## src/rtl/pu_mux_n.sv

```systemverilog
// N-channel multiplexer processing unit: a selector word picks one of N data slots, signal_oe emits it.
// Build option PU_MUX_N_REG_OUT_EN registers data_out/attr_out (one-cycle pulse after signal_oe).
module pu_mux_n #(
    parameter int W    = 32,
    parameter int WA   = 4,
    parameter int N    = 4,
    parameter int SELW = 4
) (
    input  logic          clk,
    input  logic          rst,
    input  logic          signal_load,
    input  logic          signal_sel,
    input  logic [1:0]    signal_mode,
    input  logic [W-1:0]  data_in,
    input  logic [WA-1:0] attr_in,
    input  logic          signal_oe,
    output logic [W-1:0]  data_out,
    output logic [WA-1:0] attr_out
);
    localparam int LN = $clog2(N);
    localparam logic [LN:0] NFULL = (LN+1)'(N);

    logic [W-1:0]    slot_data [N];
    logic [WA-1:0]   slot_attr [N];
    logic [N-1:0]    valid;
    logic [LN:0]     wptr;
    logic [LN:0]     wptr_eff;
    logic [LN:0]     wptr_m1;
    logic [SELW-1:0] sel_idx;
    logic [1:0]      mode;
    logic            sel_ok;
    logic            ovf;

    logic            sel_hi;
    logic [LN-1:0]   k;
    logic            in_range;
    logic            need_sel;
    logic            usable;
    logic [W-1:0]    res_data;
    logic [WA-1:0]   res_attr;
    logic            data_wr;

    // A selector index is out of range when any bit above the slot-index bits is set.
    if (SELW > LN) begin : g_hi
        assign sel_hi = |sel_idx[SELW-1:LN];
    end else begin : g_nohi
        assign sel_hi = 1'b0;
    end

    // The output strobe clears the transaction first, so a coincident load starts the next one.
    assign wptr_eff = signal_oe ? '0 : wptr;
    assign wptr_m1  = wptr - (LN+1)'(1);
    assign data_wr  = signal_load && !signal_sel && (wptr_eff < NFULL);

    always_comb begin
        k        = sel_idx[LN-1:0];
        in_range = 1'b1;
        need_sel = 1'b1;
        case (mode)
            2'd0: in_range = !sel_hi;
            2'd1: if (sel_hi) k = LN'(N-1);
            2'd2: begin
                k        = wptr_m1[LN-1:0];
                in_range = (wptr != '0);
                need_sel = 1'b0;
            end
            default: ;
        endcase
        usable   = in_range && valid[k] && (sel_ok || !need_sel);
        res_data = usable ? slot_data[k] : '0;
        res_attr = usable ? slot_attr[k] : WA'(1);
        res_attr[1] = res_attr[1] | ovf;
    end

    always_ff @(posedge clk) begin
        if (!rst) begin
            wptr    <= '0;
            valid   <= '0;
            sel_idx <= '0;
            mode    <= '0;
            sel_ok  <= 1'b0;
            ovf     <= 1'b0;
        end else begin
            if (signal_oe) begin
                wptr   <= '0;
                valid  <= '0;
                sel_ok <= 1'b0;
                ovf    <= 1'b0;
            end
            if (signal_load) begin
                if (signal_sel) begin
                    sel_idx <= data_in[W-1 -: SELW];
                    mode    <= signal_mode;
                    sel_ok  <= 1'b1;
                end else if (wptr_eff < NFULL) begin
                    valid[wptr_eff[LN-1:0]] <= 1'b1;
                    wptr <= wptr_eff + (LN+1)'(1);
                end else begin
                    ovf <= 1'b1;
                end
            end
        end
    end

    // Slot contents need no reset: valid[] gates every read.
    always_ff @(posedge clk) begin
        if (data_wr) begin
            slot_data[wptr_eff[LN-1:0]] <= data_in;
            slot_attr[wptr_eff[LN-1:0]] <= attr_in;
        end
    end

`ifdef PU_MUX_N_REG_OUT_EN
    always_ff @(posedge clk) begin
        if (!rst) begin
            data_out <= '0;
            attr_out <= '0;
        end else if (signal_oe) begin
            data_out <= res_data;
            attr_out <= res_attr;
        end else begin
            data_out <= '0;
            attr_out <= '0;
        end
    end
`else
    assign data_out = signal_oe ? res_data : '0;
    assign attr_out = signal_oe ? res_attr : '0;
`endif

endmodule
```

## config.mk

```make
export PLATFORM = asap7
export DESIGN_NAME = pu_mux_n
export DESIGN_NICKNAME = d
export VERILOG_FILES = /design/src/rtl/pu_mux_n.sv
export SDC_FILE = /design/constraint.sdc
export NUM_CORES = 1
export LEC_CHECK = 0
export BUFFER_PORTS_ARGS = -buffer_cell BUFx2_ASAP7_75t_R
export CORE_ASPECT_RATIO = 1.75
export CORE_UTILIZATION = 55
export CORNER = TC
export CTS_BUF_LIST = BUFx4_ASAP7_75t_R BUFx8_ASAP7_75t_R
export CTS_CLUSTER_DIAMETER = 10
export DETAILED_ROUTE_END_ITERATION = 10
export GPL_TIMING_DRIVEN = 0
export PLACE_DENSITY = 0.78
export SLEW_MARGIN = 10
export SYNTH_ARGS = -nofsm -noshare
export SYNTH_HDL_FRONTEND = slang
export SYNTH_SLANG_ARGS = --single-unit
```

## constraint.sdc

```tcl
# times in ps, capacitances in fF
create_clock -name clk -period 340 [get_ports clk]
set_clock_uncertainty 20 [all_clocks]
set_input_delay 17 -clock clk [delete_from_list [all_inputs] [get_ports clk]]
set_output_delay 17 -clock clk [all_outputs]
set_load 5 [all_outputs]
```

==> results of run 1 <==
==> power by group <==
group | switching, mW | total [mW] | internal [mW]
Combinational | 0.180 | 0.435 | 0.256
Clock | 0.216 | 0.412 | 0.196
Sequential | 0.0526 | 0.727 | 0.674
==> metrics by stage <==
stage | util, % | instance area, um2 | TNS [ps] | hold WS [ps] | setup WS (ps)
after CTS | 71.6 | 139 | -3207 | 1.09 | -92.6
final | 72.3 | 140 | -3164 | 5.62 | -91.7
after global routing | 72.3 | 140 | -3621 | 2.17 | -104
after floorplan | - | 109 | 0 | 5.20 | 2.31
after detailed placement | 60.9 | 118 | -1396 | 27.5 | -43.3
after global placement | 60.9 | 118 | -1303 | 27.4 | -41.4
==> kinds of logic after synthesis <==
logic type / synth area share [%]
buffers and inverters: 6.14
AO/OA/AOI/OAI: 20.9
XOR/XNOR: 0.456
flip-flops: 42.6
AND/OR/NAND/NOR: 29.9
==> cell usage in the layout, fill, tap and decap left out, types with 3 or more instances in the layout <==
master	Yosys	routed
BUFx2	64	276
AO21x1	161	161
DFFHQNx1	159	159
NOR2x1	143	143
AND3x1	76	74
BUFx3	1	68
OR3x1	48	48
AND2x2	47	46
AOI21x1	36	36
OR2x2	25	25
NAND2x1	24	23
OA21x2	19	19
BUFx8	0	17
INVx1	16	16
BUFx6f	3	14
OA211x2	9	9
BUFx12f	3	4
INVx4	0	4
INVx3	0	3
==> timing repair <==
item / CTS / global route
setup endpoints to repair: 36 / 64
hold buffers: 192 / 0
resized for setup: 54 / 26
setup buffers: 12 / 8
hold endpoints to repair: 159 / 0
pin swaps: 1 / 6
cloned: 0 / 1
==> Yosys cell counts <==
master / instances
AND2x2: 47
AND2x4: 1
AND3x1: 76
AND4x1: 2
AO21x1: 161
AO221x1: 2
AO22x1: 1
AO31x2: 1
AOI211x1: 2
AOI21x1: 36
BUFx12f: 3
BUFx2: 64
BUFx3: 1
BUFx6f: 3
DFFHQNx1: 159
INVx1: 16
NAND2x1: 24
NOR2x1: 143
NOR3x1: 1
OA211x2: 9
OA21x2: 19
OA31x2: 2
OR2x2: 25
OR3x1: 48
OR5x1: 2
XNOR2x2: 1
XOR2x1: 1
XOR2x2: 1
==> cell type report <==
class                           count  area (um2)  area share, %
Inverter                           16       0.700          0.498
Multi-Input combinational cell    605        55.9           39.8
Buffer                             71        6.82           4.86
Sequential cell                   159        46.4           33.0
Clock buffer                       19        3.18           2.26
Timing Repair Buffer              291        22.3           15.9
Tap cell                          136        3.97           2.82
Clock inverter                     12        1.27          0.903
==> worst register-to-register path, stage delays in order, from the launching register on <==
cell and delay (ps):
DFFHQNx1 54, BUFx6f 23, BUFx6f 17, BUFx3 21, NOR2x1 19, AND3x1 26
BUFx2 35, BUFx2 53, NOR2x1 17, AO21x1 23, BUFx2 18
==> registers in the layout (all words and copies together), names as in the netlist <==
register,count
mode,2
ovf,1
sel_idx,4
sel_ok,1
slot_attr,16
slot_data,128
valid,4
wptr,3
==> worst max path at each step <==
stage / start / endpoint / slack (ps)
finish: wptr[0]$_SDFF_PN0_ / data_out[22] / -92
global route: wptr[0]$_SDFF_PN0_ / data_out[5] / -104
detailed placement: mode[0]$_SDFFE_PN0P_ / data_out[31] / -43
floorplan: mode[0]$_SDFFE_PN0P_ / attr_out[2] / 2
global placement: mode[0]$_SDFFE_PN0P_ / data_out[31] / -41
CTS: wptr[0]$_SDFF_PN0_ / data_out[19] / -93
==> per-layer routing <==
metal / vias to the layer above / routed length (um)
M3: 405 / 1450
M5: 0 / 58
M1: 3482 / -
M6: 0 / 0
M2: 4513 / 829
M7: - / 0
M4: 63 / 165
==> reports/summary.txt, run 1 <==
Total power -> 1.57 mW
Min-delay src -> signal_load
Reg2Reg Capture Point -> slot_data[1][21]$_DFFE_PP_
Via density -> 6.47
Worst slew margin -> 76.5%
Cell variety after synth -> 28
Cts bufs inserted -> 17
Fin crit share -> 127%
Peak supply drop -> 7.17 mV
Antenna Violating Nets Remaining -> 0
RSZ-0062 raised after global routing -> yes
Setup violators final -> 36
Synth area leader -> DFFHQNx1
Max Cap Viol -> 0
HP Class -> primary input to register
Top post-synthesis cells by area -> DFFHQNx1 43%, AO21x1 13%, NOR2x1 12%
Clk buf depth -> 2
# DRC -> 0
Net Count, Synth -> 894
H-tree lvl count -> 4
Hold path depth -> 5
Power density over the cells -> 11,200 mW/mm2
CTS sink count -> 159
M2 usage -> 22.3%
Final Max Slew Viols -> 0
Crit start category -> register
Synth top area share -> 42.6%
Die W -> 12.6 um
Seq cells post-synth -> 159
M4 usage -> 2.39%
Final non-filler cell total -> 1,309
Grt total ovfl -> 0
Sequential element share of the synthesized area -> 42.6%
GP Congestion -> 0.545
Global-route wire length before repair -> 3920 um
Area grow syn2layout -> 29.2%
Vias in the first global route -> 8,222
Critical Path RT -> 303 ps
Minimum clock period -> 432 ps
Antenna diode instance count -> 0
Crit path buffers/inverters -> 4
PnR worst setup slack -> -91.7 ps
Worst hold path endpoint -> ovf$_SDFF_PN0_
Worst-path cell chain -> BUFx6f -> XOR2x1 -> OA31x2 -> AND2x4 -> AO221x1 -> AO21x1 -> BUFx6f -> BUFx12f -> AOI21x1 -> BUFx3
Row count -> 68
Clock transition at the registers of the reported paths -> 18 ps
Largest net degree at the start of global routing -> 17
Largest fanout on the critical path -> 10
Ports -> 79
Wire length per cell -> 1.91 um
Total Wirelength -> 2500 um
Most used cell, CP -> BUFx6f
Via count -> 8,463
Worst-Margin Slew -> 75.1 ps
CTS Root Cell -> BUFx4
Share of post-route cells with drive strength above 1 -> 42.8%
Core box area -> 194 um2
Die Y -> 20.6 um
GR M3 Demand/Resource -> 28.4%
GRT Max-Usage Layer -> M3
Lkg Pwr -> 132 nW
DIE AREA -> 260 um2
Final hold vios -> 0
Kind of critical path -> register to primary output
DR iter-0 viols -> 57
Failing checks -> negative setup slack
Levels on crit path -> 10
Status -> finished with violations
Final nets -> 1,204
Fill count -> 1,043
Starting Density -> 56.0%
CTS tree -> built
Post-Place Cells -> 1,065
Highest cell delay on the worst timing path -> 54 ps
Clock latency on the worst-skew pair -> 79 ps
Worst Path Arrival -> 395 ps
Total track usage -> 11.7%
Post-Syn Area -> 109 um2
CP delay by family, top -> compound AO/OA/AOI/OAI gates
Cells after synthesis -> 851
Reg2Reg Launch Point -> wptr[0]$_SDFF_PN0_
Drt pass-1 iters -> 4
Crit. End Element -> primary output
Yosys warnings -> 1
Fmax -> 2320 MHz
Setup slack, reg-to-reg -> 10 ps
Syn Area/Cell -> 0.128 um2
I/O Buffers -> 78
FF-to-FF path depth -> 10
Post-DP HPWL -> 1640 um
Crit-path slowest cell -> DFFHQNx1
No activity file was read; power rests on OpenSTA's default activity.
==> run 2: changes to the inputs <==
--- a/config.mk
+++ b/config.mk
@@ -5,6 +5,7 @@
 export SDC_FILE = /design/constraint.sdc
 export NUM_CORES = 1
 export LEC_CHECK = 0
+export ABC_AREA = 1
 export BUFFER_PORTS_ARGS = -buffer_cell BUFx2_ASAP7_75t_R
 export CORE_ASPECT_RATIO = 1.75
 export CORE_UTILIZATION = 55
==> run 2 against run 1 <==
Compared with the run above:
- the flow still finishes with violations (negative setup slack)
- clock-buffer cell count is 2 higher
- largest cell class unchanged
- synthesized cell count is 7.3% higher
- sequential power is 5.0% lower
- global-route usage is 0.19 points lower
- highest routed layer unchanged
- non-clock buffer count is 6 lower
- sequential share of layout area is 2.7 points lower
==> reports/summary.txt, run 2 <==
Setup violators final -> 36
Clock power frac -> 28.4%
Critical Path RT -> 303 ps
Via count -> 8,629
CTS tree -> built
Antenna Violating Nets Remaining -> 0
Ys async rst share -> 0%
Post-Place Cells -> 1,134
Die W -> 13.2 um
Synth top area share -> 38.6%
Max FFs per register -> 128
Vias in the first global route -> 8,675
Dominant synthesized flop cell -> DFFHQNx1
Internal -> 1.05 mW
Antenna diode instance count -> 0
Clk buf depth -> 2
Cts bufs inserted -> 17
Failing checks -> negative setup slack
Row count -> 72
XOR/XNOR Fraction of Synth Area -> 0.134%
Fin crit share -> 128%
Syn Area/Cell -> 0.132 um2
Crit. End Element -> primary output
Worst hold path endpoint -> wptr[1]$_SDFF_PN0_
Hold path depth -> 5
Seq cells post-synth -> 159
Die Y -> 21.5 um
Final non-filler cell total -> 1,380
Yosys warnings -> 1
Switch share -> 31.8%
Grt total ovfl -> 0
Fmax -> 2310 MHz
PnR worst setup slack -> -93.6 ps
Adder-cell share of the synthesized area -> 0%
Peak supply drop -> 5.24 mV
RSZ-0062 raised after global routing -> yes
Starting Density -> 55.5%
Power density over the cells -> 10,000 mW/mm2
Min-delay src -> signal_oe
Max Cap Viol -> 0
Kind of critical path -> register to primary output
Worst slew margin -> 60.0%
Area grow syn2layout -> 27.6%
Global-route wire length before repair -> 4140 um
Status -> finished with violations
# DRC -> 0
Reg2Reg Launch Point -> wptr[2]$_SDFF_PN0_
Clock transition at the registers of the reported paths -> 18 ps
Core box area -> 216 um2
Fill count -> 1,144
Synth area leader -> DFFHQNx1
GP Congestion -> 0.538
Commonest non-fill, non-tap cell in the layout -> BUFx2
Largest family of logic cells by synthesized area -> simple AND/OR/NAND/NOR gates
Combinational power share -> 26.6%
Largest fanout on the critical path -> 10
DR iter-0 viols -> 99
Cell variety after synth -> 31
Post-Syn Area -> 120 um2
Total Wirelength -> 2610 um
Via density -> 6.25
HP Class -> primary input to register
Post-DP HPWL -> 1750 um
Most frequent cells in the layout -> 278 x BUFx2, 217 x NOR2x1, 158 x DFFHQNx1
Drt pass-1 iters -> 4
Total power -> 1.54 mW
Setup TNS -> -3185 ps
Reg2Reg Capture Point -> slot_data[2][5]$_DFFE_PP_
Simple-Gate Fraction of Synth Area -> 26.2%
DIE AREA -> 284 um2
Worst-Margin Slew -> 128 ps
Final nets -> 1,266
Top post-synthesis cells by area -> DFFHQNx1 39%, NOR2x1 16%, AO21x1 11%
Layout Utilization -> 70.9%
Fraction of the mapped netlist area in compound gates -> 25.7%
Largest net degree at the start of global routing -> 17
Net Count, Synth -> 956
Clock latency on the worst-skew pair -> 79 ps
Total track usage -> 11.5%
Worst Path Arrival -> 397 ps
Final Max Slew Viols -> 0
Wire length per cell -> 1.89 um
Minimum clock period -> 434 ps
Sw Pwr -> 0.488 mW
Most numerous cell in the Yosys netlist -> NOR2x1
Final hold vios -> 0
FF-to-FF path depth -> 9
H-tree lvl count -> 4
CTS sink count -> 159
Cells after synthesis -> 913
CTS Root Cell -> BUFx4
I/O Buffers -> 77
Reg power frac -> 45.0%
Crit start category -> register
Share of post-route cells with drive strength above 1 -> 36.2%
Sequential element share of the synthesized area -> 38.6%
Hold Slack -> 4.55 ps
Ports -> 79
Setup slack, reg-to-reg -> 17 ps
Lkg Pwr -> 137 nW
Synth cell count leaders -> 217 x NOR2x1, 159 x DFFHQNx1, 146 x AO21x1
## run 2: metal layers
layer	share of wire [%]	GRT usage (%)	up-vias	wire, um
M5	2.2	2.79	0	58
M1	-	-	3531	-
M2	34	21.8	4674	886
M3	58	28.2	365	1510
M4	5.9	2.34	59	155
M6	0	0	0	0
M7	0	0	-	0
## run 2: worst max path at each step
stage / start / endpoint / slack, ps
finish: mode[0]$_SDFFE_PN0P_ / data_out[3] / -94
global route: mode[0]$_SDFFE_PN0P_ / attr_out[2] / -111
CTS: mode[0]$_SDFFE_PN0P_ / data_out[22] / -94
detailed placement: mode[1]$_SDFFE_PN0P_ / attr_out[2] / -58
global placement: mode[1]$_SDFFE_PN0P_ / attr_out[2] / -57
floorplan: mode[0]$_SDFFE_PN0P_ / attr_out[2] / 1
## run 2: through the flow
stage	setup slack, ps	instance area (um2)
finish	-93.6	153
global route	-111	153
CTS	-93.9	153
detailed placement	-58.3	130
global placement	-56.6	130
floorplan	1.40	120
## run 2: worst max-delay path, cell delays in order, from the launching register on
cell and delay (ps):
DFFHQNx1 62, INVx3 16, NAND2x1 20, NOR2x1 21
OAI21x1 17, BUFx6f 25, NOR2x1 14, OAI21x1 15
AOI21x1 21, INVx4 20, BUFx12f 26, NOR3x2 17
BUFx4f 28
## run 2: final cells by class
cell class | count | area [um2] | share of cell area, %
Sequential cell | 159 | 46.4 | 30.3
Timing Repair Buffer | 291 | 23.5 | 15.4
Clock buffer | 21 | 3.60 | 2.35
Multi-Input combinational cell | 570 | 62.5 | 40.8
Buffer | 65 | 6.68 | 4.36
Clock inverter | 11 | 0.991 | 0.647
Inverter | 119 | 5.32 | 3.47
Tap cell | 144 | 4.20 | 2.74
## run 2: what timing repair did
item,in CTS,in global routing
endpoints found under the hold margin,159,0
pin swaps,9,10
endpoints found under the setup margin,36,36
gates cloned,0,0
setup buffers,7,0
resized for setup,121,0
hold buffers,207,0
## run 2: kinds of logic (layout without fill, tap and decap cells)
group,after synthesis,count (layout)
AO/OA/AOI/OAI,285,285
XOR/XNOR,1,1
buffers and inverters,184,507
flip-flops,159,159
AND/OR/NAND/NOR,284,284
## run 2: power groups by stage
stage / logic (mW) / clock network, mW / registers [mW]
after global routing: 0.428 / 0.455 / 0.693
after CTS: 0.408 / 0.438 / 0.691
after global placement: 0.346 / 0 / 0.710
final: 0.409 / 0.436 / 0.691
after detailed placement: 0.349 / 0 / 0.711
after floorplan: 0.302 / 0 / 0.708
==> run 3: changes to the inputs <==
--- a/config.mk
+++ b/config.mk
@@ -6,7 +6,7 @@
 export NUM_CORES = 1
 export LEC_CHECK = 0
 export ABC_AREA = 1
-export BUFFER_PORTS_ARGS = -buffer_cell BUFx2_ASAP7_75t_R
+export BUFFER_PORTS_ARGS = -buffer_cell BUFx4_ASAP7_75t_R
 export CORE_ASPECT_RATIO = 1.75
 export CORE_UTILIZATION = 55
 export CORNER = TC
==> run 3 against run 2 <==
Compared with the run above:
- the flow still finishes with violations (negative setup slack)
- global-route usage is 0.30 points higher
- clock power is 6.4% lower
- wire length is 1.4% higher
- sequential power hardly changed
==> reports/summary.txt, run 3 (same netlist as run 2, synthesis figures left out) <==
GP Congestion -> 0.547
PnR worst setup slack -> -98.8 ps
Fmax -> 2280 MHz
Reg2Reg Capture Point -> slot_data[0][31]$_DFFE_PP_
Pre-CTS setup slack -> -61.6 ps
Largest net degree at the start of global routing -> 17
Critical Path RT -> 303 ps
Kind of critical path -> register to primary output
Final nets -> 1,268
Max FFs per register -> 128
Die W -> 13.2 um
DR iter-0 viols -> 139
Setup TNS -> -3384 ps
Setup violators final -> 36
Largest fanout on the critical path -> 9
Total power -> 1.52 mW
Clock latency on the worst-skew pair -> 82 ps
Max Cap Viol -> 0
CTS Root Cell -> BUFx4
Worst-Margin Slew -> 128 ps
Worst Path Arrival -> 402 ps
Final hold vios -> 0
Minimum clock period -> 439 ps
FF-to-FF path depth -> 10
Crit. End Element -> primary output
Final Max Slew Viols -> 0
Die Y -> 21.5 um
CTS tree -> built
Vias in the first global route -> 8,670
Share of post-route cells with drive strength above 1 -> 36.9%
Crit start category -> register
Antenna Violating Nets Remaining -> 0
# DRC -> 0
Ports -> 79
Row count -> 72
Starting Density -> 55.5%
Fin crit share -> 129%
I/O Buffers -> 77
Peak supply drop -> 5.96 mV
Min-delay src -> signal_sel
Reg2Reg Launch Point -> wptr[2]$_SDFF_PN0_
DP Area -> 132 um2
Hold path depth -> 6
CTS sink count -> 159
DIE AREA -> 284 um2
Grt total ovfl -> 0
Via count -> 8,671
HP Class -> primary input to register
Failing checks -> negative setup slack
H-tree lvl count -> 4
RSZ-0062 raised after global routing -> yes
Core box area -> 216 um2
Area grow syn2layout -> 29.5%
Via density -> 6.28
Global-route wire length before repair -> 4240 um
Antenna diode instance count -> 0
Power density over the cells -> 9750 mW/mm2
Status -> finished with violations
Wire length per cell -> 1.91 um
Post-DP HPWL -> 1730 um
Drt pass-1 iters -> 4
Worst slew margin -> 59.9%
Lkg Pwr -> 143 nW
Setup slack, reg-to-reg -> 16 ps
Most frequent cells in the layout -> 235 x BUFx2, 213 x NOR2x1, 158 x DFFHQNx1
Clk buf depth -> 2
Commonest non-fill, non-tap cell in the layout -> BUFx2
Total Wirelength -> 2640 um
Clock transition at the registers of the reported paths -> 20 ps
Fin area -> 156 um2
Worst hold path endpoint -> ovf$_SDFF_PN0_
Total track usage -> 11.8%
Cts bufs inserted -> 17
-- run 3: worst max-delay path by stage --
stage | cells after the start | end | startpoint
after CTS | 12 | data_out[14] | mode[0]$_SDFFE_PN0P_
after floorplan | 11 | attr_out[2] | mode[0]$_SDFFE_PN0P_
after global routing | 12 | data_out[6] | mode[0]$_SDFFE_PN0P_
after detailed placement | 11 | attr_out[2] | mode[1]$_SDFFE_PN0P_
after global placement | 11 | data_out[25] | mode[1]$_SDFFE_PN0P_
final | 12 | data_out[5] | mode[0]$_SDFFE_PN0P_
-- run 3: stage by stage --
step / hold slack, ps / cells / util, %
after floorplan: 5.20 / 913 / -
after global placement: 31.4 / 1134 / 61.1
after detailed placement: 31.5 / 1134 / 61.1
after CTS: 0.255 / 1372 / 71.5
after global routing: 0.676 / 1381 / 71.9
final: 1.77 / 1381 / 71.9
-- run 3: report_power, final --
group	internal (mW)	leakage, nW	switching (mW)
registers	0.653	35.5	0.0376
clock network	0.187	5.36	0.221
logic	0.183	102	0.235
total	1.02	143	0.494
-- run 3: area by class of cell --
class	count	area, um2
buffer	65	6.66
fill	1131	60.7
clock buffer	18	3.00
multi-input combinational	570	62.8
tap	144	4.20
timing repair buffer	293	26.0
inverter	119	5.37
sequential	159	46.4
clock inverter	13	1.12
-- run 3: critical path, stage by stage (launching register included) --
cell and delay, ps:
DFFHQNx1 62, INVx3 17, NAND2x2 20, NOR2x2 17, OAI21x1 16, BUFx6f 26, NOR2x2 12, OAI21x1 15
AOI21x1 20, INVx4 30, BUFx12f 29, NOR3x2 15, BUFx6f 27
-- run 3: layer usage --
metal	vias to the layer above	wire length, um	GRT usage [%]
M7	-	0	0
M6	0	0	0
M5	0	73	3.26
M4	60	150	2.10
M3	341	1510	28.6
M2	4736	906	22.7
M1	3534	-	-
-- run 3: repair_timing --
| action | 4_1_cts | 5_1_grt |
|---|---|---|
| cloned | 3 | 0 |
| resized for setup | 113 | 6 |
| hold buffers | 197 | 7 |
| pin swaps | 9 | 2 |
| setup buffers | 7 | 2 |
| endpoints found under the setup margin | 36 | 36 |
| hold endpoints to repair | 159 | 8 |
